<file path="src/rtl/frame_sync_if.sv">
// Frame synchroniser bus: serial bit input side plus word-level output side.
interface frame_sync_if #(
    parameter int PAYLOAD_W = 8,
    parameter int CNT_W     = 16
);
    logic                 din;
    logic                 din_valid;
    logic                 force_hunt;
    logic                 locked;
    logic [PAYLOAD_W-1:0] pay_data;
    logic                 pay_valid;
    logic                 sync_err;
    logic [CNT_W-1:0]     frame_cnt;

    // Front-end / consumer side
    modport master (
        output din, din_valid, force_hunt,
        input  locked, pay_data, pay_valid, sync_err, frame_cnt
    );

    // Synchroniser side
    modport slave (
        input  din, din_valid, force_hunt,
        output locked, pay_data, pay_valid, sync_err, frame_cnt
    );
endinterface

</file>
<file path="src/rtl/frame_sync_ctrl.sv">
// Frame synchroniser: hunts for a sync code, confirms it over consecutive
// frames, then flywheels on frame timing while deserialising the payload.
module frame_sync_ctrl #(
    parameter int                SYNC_W    = 4,
    parameter logic [SYNC_W-1:0] SYNC_CODE = 4'b1001,
    parameter int                PAYLOAD_W = 8,
    parameter int                CONFIRM   = 2,
    parameter int                MISS_MAX  = 3,
    parameter int                CNT_W     = 16
) (
    input  logic clk,
    input  logic rst,
    frame_sync_if.slave bus
);
    localparam int FRAME_LEN = SYNC_W + PAYLOAD_W;
    localparam int BW        = $clog2(FRAME_LEN);
    localparam int HW        = $clog2(CONFIRM + 1);
    localparam int MW        = $clog2(MISS_MAX + 1);

    typedef enum logic [1:0] {HUNT, VERIFY, LOCKED} state_t;

    state_t               state, state_nx;
    logic [SYNC_W-1:0]    sr, sr_nx, window;
    logic [BW-1:0]        cnt, cnt_nx;
    logic [HW-1:0]        hits, hits_nx, hits_inc;
    logic [MW-1:0]        miss, miss_nx, miss_inc;
    logic [PAYLOAD_W-1:0] word, word_nx, pay_data, pay_data_nx;
    logic [CNT_W-1:0]     frame_cnt, frame_cnt_nx;
    logic                 locked, locked_nx;
    logic                 pay_valid, pay_valid_nx;
    logic                 sync_err, sync_err_nx;
    logic                 sync_hit, at_check, at_last_pay;

    // The window includes the incoming bit so a hit is known on the bit that completes the code
    assign window      = {bus.din, sr[SYNC_W-1:1]};
    assign sync_hit    = (window == SYNC_CODE) && bus.din_valid;
    assign at_check    = (cnt == BW'(FRAME_LEN - 1));
    assign at_last_pay = (cnt == BW'(PAYLOAD_W - 1));
    assign hits_inc    = hits + HW'(1);
    assign miss_inc    = miss + MW'(1);

    assign bus.locked    = locked;
    assign bus.pay_data  = pay_data;
    assign bus.pay_valid = pay_valid;
    assign bus.sync_err  = sync_err;
    assign bus.frame_cnt = frame_cnt;

    // State and output registers
    always_ff @(posedge clk) begin
        if (rst) begin
            state     <= HUNT;
            sr        <= '0;
            cnt       <= '0;
            hits      <= '0;
            miss      <= '0;
            word      <= '0;
            pay_data  <= '0;
            frame_cnt <= '0;
            locked    <= 1'b0;
            pay_valid <= 1'b0;
            sync_err  <= 1'b0;
        end else begin
            state     <= state_nx;
            sr        <= sr_nx;
            cnt       <= cnt_nx;
            hits      <= hits_nx;
            miss      <= miss_nx;
            word      <= word_nx;
            pay_data  <= pay_data_nx;
            frame_cnt <= frame_cnt_nx;
            locked    <= locked_nx;
            pay_valid <= pay_valid_nx;
            sync_err  <= sync_err_nx;
        end
    end

    // Next-state and output decode; only valid bits (or force_hunt) move anything
    always_comb begin
        state_nx     = state;
        sr_nx        = sr;
        cnt_nx       = cnt;
        hits_nx      = hits;
        miss_nx      = miss;
        word_nx      = word;
        pay_data_nx  = pay_data;
        frame_cnt_nx = frame_cnt;
        pay_valid_nx = 1'b0;
        sync_err_nx  = 1'b0;

        if (bus.force_hunt) begin
            // sr deliberately keeps its contents: the bit on this cycle is dropped
            state_nx = HUNT;
            cnt_nx   = '0;
            hits_nx  = '0;
            miss_nx  = '0;
            word_nx  = '0;
        end else if (bus.din_valid) begin
            sr_nx = window;
            case (state)
                HUNT: begin
                    if (sync_hit) begin
                        cnt_nx   = '0;
                        hits_nx  = HW'(1);
                        state_nx = (CONFIRM == 1) ? LOCKED : VERIFY;
                    end
                end
                VERIFY: begin
                    if (at_check) begin
                        cnt_nx = '0;
                        if (sync_hit) begin
                            hits_nx = hits_inc;
                            if (hits_inc == HW'(CONFIRM))
                                state_nx = LOCKED;
                        end else begin
                            state_nx = HUNT;
                            hits_nx  = '0;
                        end
                    end else begin
                        cnt_nx = cnt + BW'(1);
                    end
                end
                LOCKED: begin
                    for (int i = 0; i < PAYLOAD_W; i++)
                        if (cnt == BW'(i)) word_nx[i] = bus.din;
                    if (at_last_pay) begin
                        pay_data_nx  = word_nx;
                        pay_valid_nx = 1'b1;
                        frame_cnt_nx = frame_cnt + CNT_W'(1);
                    end
                    if (at_check) begin
                        cnt_nx = '0;
                        if (sync_hit) begin
                            miss_nx = '0;
                        end else begin
                            // Flywheel: keep frame timing, only count the miss
                            sync_err_nx = 1'b1;
                            if (miss_inc == MW'(MISS_MAX)) begin
                                state_nx = HUNT;
                                miss_nx  = '0;
                                hits_nx  = '0;
                            end else begin
                                miss_nx = miss_inc;
                            end
                        end
                    end else begin
                        cnt_nx = cnt + BW'(1);
                    end
                end
                default: state_nx = HUNT;
            endcase
        end

        locked_nx = (state_nx == LOCKED);
    end
endmodule

</file>
<file path="src/flat_wrapper.sv">
// flat-port wrapper written by rule: the top's interface ports become plain ports
module frame_sync_ctrl_flat 
#(
    parameter int                SYNC_W    = 4,
    parameter logic [SYNC_W-1:0] SYNC_CODE = 4'b1001,
    parameter int                PAYLOAD_W = 8,
    parameter int                CONFIRM   = 2,
    parameter int                MISS_MAX  = 3,
    parameter int                CNT_W     = 16
)
  (clk, rst, bus_din, bus_din_valid, bus_force_hunt, bus_locked, bus_pay_data, bus_pay_valid, bus_sync_err, bus_frame_cnt);
  frame_sync_if #(.PAYLOAD_W(PAYLOAD_W), .CNT_W(CNT_W)) bus_i ();
  input  logic clk;
  input  logic rst;
  input wire logic [$bits(bus_i.din)-1:0] bus_din;
  input wire logic [$bits(bus_i.din_valid)-1:0] bus_din_valid;
  input wire logic [$bits(bus_i.force_hunt)-1:0] bus_force_hunt;
  output wire logic [$bits(bus_i.locked)-1:0] bus_locked;
  output wire logic [$bits(bus_i.pay_data)-1:0] bus_pay_data;
  output wire logic [$bits(bus_i.pay_valid)-1:0] bus_pay_valid;
  output wire logic [$bits(bus_i.sync_err)-1:0] bus_sync_err;
  output wire logic [$bits(bus_i.frame_cnt)-1:0] bus_frame_cnt;
  assign bus_i.din = bus_din;
  assign bus_i.din_valid = bus_din_valid;
  assign bus_i.force_hunt = bus_force_hunt;
  assign bus_locked = bus_i.locked;
  assign bus_pay_data = bus_i.pay_data;
  assign bus_pay_valid = bus_i.pay_valid;
  assign bus_sync_err = bus_i.sync_err;
  assign bus_frame_cnt = bus_i.frame_cnt;
  frame_sync_ctrl #(.SYNC_W(SYNC_W), .SYNC_CODE(SYNC_CODE), .PAYLOAD_W(PAYLOAD_W), .CONFIRM(CONFIRM), .MISS_MAX(MISS_MAX), .CNT_W(CNT_W)) u_core (.clk(clk), .rst(rst), .bus(bus_i));
endmodule
</file>
<file path="config.mk">
export PLATFORM = asap7
export DESIGN_NAME = frame_sync_ctrl_flat
export DESIGN_NICKNAME = d
export VERILOG_FILES = /design/src/rtl/frame_sync_if.sv /design/src/rtl/frame_sync_ctrl.sv /design/src/flat_wrapper.sv
export SDC_FILE = /design/constraint.sdc
export NUM_CORES = 1
export LEC_CHECK = 0
export BUFFER_PORTS_ARGS = -buffer_cell BUFx3_ASAP7_75t_R
export CAP_MARGIN = 20
export CORE_MARGIN = 1.5
export CORE_UTILIZATION = 40
export CORNER = WC
export CTS_CLUSTER_SIZE = 10
export DETAILED_ROUTE_END_ITERATION = 10
export GPL_TIMING_DRIVEN = 0
export HOLD_SLACK_MARGIN = 15.0
export SYNTH_ARGS = -nofsm -noshare
export SYNTH_HDL_FRONTEND = slang
export SYNTH_SLANG_ARGS = --single-unit
</file>
<file path="constraint.sdc">
# times in ps, capacitances in fF
create_clock -name clk -period 1050 [get_ports clk]
set_clock_uncertainty 10 [all_clocks]
set_input_delay 52.5 -clock clk [delete_from_list [all_inputs] [get_ports clk]]
set_output_delay 52.5 -clock clk [all_outputs]
set_load 10 [all_outputs]
</file>
==> run metrics, run 1 <==
later-pin clock latency in the skew report=86 ps; max cap viols=0; Syn-to-layout area delta=15.54%; cts bufs inserted=5; total wire length=673 µm; CTS clk-pin slew, worst paths=65 ps; effective utilization at floorplan=0.4163; Iter 0 DRT Violations=86; core area=87.25 µm²; Power Density=1536 nW/µm²; Final Hold Fails=0; status=completed; Port Buf Inserts=31; setup TNS=0 ps; DRC errors left=0; Bufs on Longest Clock Path=2; DR vias/cell=6.197; Die Span X=12.53 µm; Root Buffer=BUFx2; Rel. slew slack=0.6632; Syn Inst Count=300; Worst setup EP type=register; Cell Rows=34; worst-path fanout max=10; CTS Sinks=47; Detailed Place HPWL=511.4 µm; Final Wtd Congestion=0.5089; total gr overflow=0; GRT Util Overall=0.05368; CTS H-tree lvls=2; CP arrival=546 ps; Post-CTS Repair Setup Buffers=0; I/O pin count=32; hold buffers post-CTS=5; Cell Area, Synth=36.32 µm²; CTS tree=done; Seq/Total Area, Yosys=0.3774; synth unique cells=32; type of the worst min-delay path=primary input to register; Die Y=12.53 µm; syn_area_per_cell=0.1211 µm²; #FFs+latches synth=47; Min Hold Slack=27.30 ps; Die Area=157.0 µm²; Least-Margin Pin Slew=107.8 ps; vias in the first global route=2,399; first-pass GRT wire length=1094 µm; setup violators final=0; unrepaired setup endpoints after global routing=no; drt pass-1 iters=4; Max rail drop VDD=0.5790 mV; Antenna Nets Post-Route=0; Vias=2,553; Highest Clock Rate=2044 MHz; critical path required time=1107 ps; Lkg Pwr=0.6361 µW; share of layout cells above drive strength 1=0.4215; max-slew violations=0; Worst setup SP type=register; largest net degree at the start of global routing=15; # diodes=0; post_cts resized=0; fin nets=348; end-of-flow core utilization=0.4809; Syn. warnings=1; worst setup path class=register to register; period utilization=0.4659; syn nets=305; final worst path period need=489.2 ps; Wirelength per Cell=1.633 µm
per-layer routing:
| metal | part of all wire | vias up | wire length (µm) | global-route usage |
|---|---|---|---|---|
| M7 | 0 | - | 0 | 0 |
| M6 | 0 | 0 | 0 | 0 |
| M5 | 0.036 | 0 | 24 | 0.01813 |
| M4 | 0.056 | 24 | 38 | 0.01400 |
| M3 | 0.48 | 99 | 320 | 0.1036 |
| M2 | 0.43 | 1347 | 290 | 0.1258 |
| M1 | - | 1083 | - | - |
layout make-up:
| class | count | area, µm² |
|---|---|---|
| fillers | 486 | 45.29 |
| multi-input cells | 176 | 17.96 |
| flip-flops and latches | 47 | 13.71 |
| repair buffers | 36 | 3.076 |
| plain buffers | 31 | 2.639 |
| inverters | 46 | 2.012 |
| well taps | 68 | 1.983 |
| clock buffers | 6 | 0.4374 |
| clock inverters | 2 | 0.1458 |
critical path: stages, from the launching register on:
cell	delay (ps)
DFFHQNx1	119
INVx1	48
OR4x1	75
BUFx3	47
OR5x2	94
XNOR2x2	49
AND2x2	28
placed cells by master (no fill, tap or decap), types with 5 or more instances in the layout:
master,synthesis,routed
DFFHQNx1,47,47
INVx1,46,46
BUFx2,25,36
BUFx3,1,32
OR3x1,20,20
NAND2x1,20,20
OA211x2,17,17
AND2x2,15,15
AND3x1,15,15
AO21x1,10,10
OA21x2,10,10
NOR2x1,9,9
OAI21x1,8,8
OR4x1,7,7
OR2x2,6,6
OR5x2,6,6
BUFx6f,5,5
through the flow:
step                      std cells  power [µW]  area [µm²]  worst slack [ps]
final                           412       64.47       41.96             560.8
after global routing            412       66.65       41.96             543.4
after global placement          399       47.40       41.01             571.0
after CTS                       412       65.05       41.96             560.3
after floorplan                 300       46.47       36.32             597.0
after detailed placement        399       47.42       41.01             569.9
synth_stat cells:
library cell / n / area [µm²]
AND2x2: 15 / 1.312
AND3x1: 15 / 1.312
AND3x2: 4 / 0.4082
AND4x1: 4 / 0.4082
AND4x2: 2 / 0.2333
AND5x1: 1 / 0.1166
AO21x1: 10 / 0.8748
AO221x1: 2 / 0.2916
AO32x1: 3 / 0.3499
AOI211x1: 1 / 0.1750
AOI21x1: 4 / 0.4666
BUFx2: 25 / 1.823
BUFx3: 1 / 0.08748
BUFx6f: 5 / 0.7290
DFFHQNx1: 47 / 13.71
INVx1: 46 / 2.012
NAND2x1: 20 / 1.750
NOR2x1: 9 / 0.7873
OA211x2: 17 / 1.983
OA21x2: 10 / 1.021
OAI21x1: 8 / 0.9331
OAI22x1: 1 / 0.1458
OR2x2: 6 / 0.5249
OR2x4: 1 / 0.1166
OR2x6: 1 / 0.1750
OR3x1: 20 / 1.750
OR4x1: 7 / 0.7144
OR4x2: 3 / 0.3499
OR5x2: 6 / 0.7873
XNOR2x1: 1 / 0.1750
XNOR2x2: 4 / 0.6415
XOR2x2: 1 / 0.1604
path summary, 6_finish.rpt:
| kind | startpoint | end | slack [ps] | cells after the start |
|---|---|---|---|---|
| worst max-delay path | u_core.state[0] | u_core.bus.frame_cnt[14] | 561 | 6 |
| worst min-delay path | bus_din_valid | u_core.bus.locked | 27 | 4 |
| worst max register to register | u_core.state[0] | u_core.bus.frame_cnt[14] | 561 | 6 |
| worst min register to register | u_core.bus.frame_cnt[6] | u_core.bus.frame_cnt[6] | 79 | 1 |
flip-flops by register name (all words and copies together), names as in the netlist:
register	count
u_core.bus.frame_cnt	16
u_core.hits	2
u_core.bus.sync_err	1
u_core.bus.pay_data	8
u_core.cnt	4
u_core.state	2
u_core.bus.locked	1
u_core.word	7
u_core.sr	3
u_core.miss	2
u_core.bus.pay_valid	1
power breakdown:
group | switching (µW) | total (µW) | leakage (µW) | internal [µW]
sequential | 0.101 | 41.9 | 0.118 | 41.7
clock | 13.4 | 18.7 | 0.00778 | 5.25
combinational | 1.95 | 3.90 | 0.510 | 1.44
total | 15.5 | 64.5 | 0.636 | 48.4
kinds of logic after synthesis:
| family | Yosys count | share of synthesized area |
|---|---|---|
| flops | 47 | 0.3774 |
| simple gates | 114 | 0.2959 |
| xor+xnor | 6 | 0.02690 |
| compound gates | 56 | 0.1718 |
| buf+inv | 77 | 0.1281 |
Power figures use the tool's default switching activity.
==> run 2, diff against run 1 <==
- ABC_AREA: default -> 1
- clock period: 1050 -> 460 ps (I/O delays scaled with it)
==> run 2 against run 1 <==
Compared with the run above: die area grew 0.26%; worst hold slack worse by 7.2 ps; critical path depth grew 3; sequential share of layout area decreased by 1.2 points; design area grew 4.0%; setup slack worse by 540 ps; combinational power is 130% higher; synthesized cell count shrank 1.3%; critical path type unchanged; largest power group unchanged.
==> run metrics, run 2 <==
cts bufs inserted=5 (unchanged); most common cell after layout, fill and taps aside=INVx1; DRC errors left=0 (unchanged); max-slew violations=0 (unchanged); fin nets=359 (+3.2%); Die Y=12.54 µm (+0.13%); later-pin clock latency in the skew report=90 ps (+3 ps); unrepaired setup endpoints after global routing=no; Antenna Nets Post-Route=0 (unchanged); syn_area_per_cell=0.1231 µm² (+1.7%); status=completed; core area=87.25 µm² (unchanged); cell type with the highest aggregate area in the netlist=DFFHQNx1; Power Density=3831 nW/µm² (+150%); Root Buffer=BUFx2; Port Buf Inserts=31 (unchanged); Max rail drop VDD=1.342 mV (+130%); M3 WL post-DR=298 µm (-6.9%); Bufs on Longest Clock Path=2 (unchanged); max reg flops=16 (unchanged); Highest Clock Rate=2271 MHz (+11%); synth unique cells=30 (-6.3%); GRT Util Overall=0.05035 (-0.003327); register area=13.71 µm² (unchanged); CTS tree=done; Cell Rows=34 (unchanged); most instantiated cells after synthesis=INVx1, DFFHQNx1, AO21x1, AOI21x1, NAND2x1; Cell Area, Synth=36.44 µm² (+0.32%); Syn-to-layout area delta=19.73%; final worst path period need=440.2 ps (-48.93 ps); Iter 0 DRT Violations=59 (-31%); max cap viols=0 (unchanged); worst reg2reg endpoint=u_core.bus.frame_cnt[7]; FFs w/ async S/R, synth=0 (unchanged); worst r2r src=u_core.bus.frame_cnt[0]; # diodes=0 (unchanged); worst setup path class=register to register; Lkg Pwr=0.6177 µW (-2.9%); M4 routed WL=31 µm (-18%); #FFs+latches synth=47 (unchanged); Seq/Total Area, Yosys=0.3762 (-0.001208); Final Hold Fails=0 (unchanged); effective utilization at floorplan=0.4176 (+0.001330); I/O pin count=32 (unchanged); total wire length=625 µm (-7.1%); post_cts resized=0 (unchanged); setup TNS=0 ps (unchanged); CP arrival=497 ps (-49 ps); crit path to=u_core.bus.frame_cnt[7]; Top reg by flops=u_core.bus.frame_cnt; Vias=2,490 (-2.5%); Die Span X=12.54 µm (+0.13%); CTS Sinks=47 (unchanged); Detailed Place HPWL=483.9 µm (-5.4%); share of layout cells above drive strength 1=0.3493 (-0.07222); vias in the first global route=2,458 (+2.5%); period utilization=0.9571 (+0.4912); worst-path fanout max=4 (-6); Least-Margin Pin Slew=95.03 ps (-12.74 ps); top flop regs=u_core.bus.frame_cnt x16, u_core.bus.pay_data x8, u_core.word x7; WHS Path Cells=5 (+1); Synth top area share=0.3762 (-0.001208); Syn Inst Count=296 (-1.3%); total power=167.1 µW (+160%); drt pass-1 iters=2 (-2); Worst setup SP type=register; Worst setup EP type=register; flop2flop setup slack=20 ps (-541 ps); setup violators final=0 (unchanged); Min Hold Slack=20.12 ps (-7.185 ps); crit path launch=u_core.bus.frame_cnt[0]; first-pass GRT wire length=1091 µm (-0.27%); largest net degree at the start of global routing=17 (+2); multi-input logic area=19.33 µm² (+7.6%); total gr overflow=0 (unchanged); critical path required time=517 ps (-590 ps); Fill cells=495 (+1.9%); Final Wtd Congestion=0.5081 (-0.16%); reg2reg path depth=9 (+3); M2 WL=277 µm (-4.5%); synth top area cells=DFFHQNx1, AOI21x1, INVx1; Die Area=157.4 µm² (+0.26%); CTS H-tree lvls=2 (unchanged); Primary FF master, synth=DFFHQNx1; CTS clk-pin slew, worst paths=79 ps (+14 ps); type of the worst min-delay path=primary input to register; most frequent cells in the layout=INVx1, DFFHQNx1, BUFx3; Syn. warnings=1 (unchanged); Wirelength per Cell=1.478 µm (-9.5%); Rel. slew slack=0.7030 (+0.03982); syn nets=301 (-1.3%); top-count cell post-synth=INVx1; DR vias/cell=5.887 (-5.0%)
-- run 2: cell count changes in the layout (fill, tap and decap cells not counted), moves of 7 or more --
| cell | delta |
|---|---|
| NOR2x2 | +9 |
| OA211x2 | -16 |
| OA21x2 | +9 |
| AO21x1 | +16 |
| OR3x1 | -18 |
| AOI21x1 | +22 |
| NOR3x1 | +7 |
-- run 2: power breakdown --
part	switching (µW)	leakage (µW)	internal, µW
clock network	34.1	0.0182	28.5
registers	0.191	0.118	95.2
logic	4.93	0.481	3.55
total	39.3	0.618	127
-- run 2: area by class of cell --
type | instances | area share
plain buffers | 9 | 0.01537
clock buffers | 6 | 0.01838
clock inverters | 2 | 0.004679
inverters | 59 | 0.06283
multi-input cells | 181 | 0.4432
flip-flops and latches | 47 | 0.3142
well taps | 68 | 0.04545
repair buffers | 51 | 0.09592
-- run 2: critical path, cell delays in order (launching register included) --
cell      delay (ps)
DFFHQNx1         121
NOR2x1            34
AND3x1            52
NAND2x2           23
NOR2x2            26
NAND3x2           25
BUFx2             35
BUFx2             31
NAND2x1           16
AND3x2            43
-- run 2: timing repair --
item,4_1_cts,5_1_grt
cloned,0,0
endpoints found under the hold margin,29,0
pin swaps,2,1
setup buffers,5,3
setup endpoints to repair,7,5
hold buffers,12,0
-- run 2: per-stage QoR --
step | instance area (µm²) | util | setup WS (ps) | std cells
2_1_floorplan | 36.45 | - | 10.55 | 296
4_1_cts | 43.39 | 0.4973 | 12.42 | 420
6_report | 43.62 | 0.5000 | 19.75 | 423
3_3_place_gp | 41.14 | 0.4716 | -9.620 | 395
3_5_place_dp | 41.14 | 0.4716 | -9.116 | 395
5_1_grt | 43.62 | 0.5000 | 0.04236 | 423
-- run 2: cells by family (layout without fill, tap and decap cells) --
family | after synthesis | count (layout) | synth area share
AND/OR/NAND/NOR | 97 | 97 | 0.2861
flip-flops | 47 | 47 | 0.3762
buffers and inverters | 68 | 127 | 0.09324
XOR/XNOR | 2 | 2 | 0.008804
AO/OA/AOI/OAI | 82 | 82 | 0.2357
-- run 2: how the worst min path moves through the flow --
stage	to	slack (ps)	from
2_1_floorplan	u_core.bus.pay_data[0]	26	rst
3_3_place_gp	u_core.bus.pay_data[0]	57	rst
3_5_place_dp	u_core.bus.pay_data[0]	58	rst
4_1_cts	u_core.bus.frame_cnt[1]	20	rst
5_1_grt	u_core.sr[3]	18	bus_din
6_report	u_core.bus.frame_cnt[1]	20	rst
-- run 2: per-layer routing --
layer | up-vias | global-route usage | share of wire
M3 | 86 | 0.09793 | 0.48
M6 | 0 | 0 | 0
M7 | - | 0 | 0
M1 | 1063 | - | -
M4 | 26 | 0.01505 | 0.050
M5 | 0 | 0.01369 | 0.027
M2 | 1315 | 0.1177 | 0.44
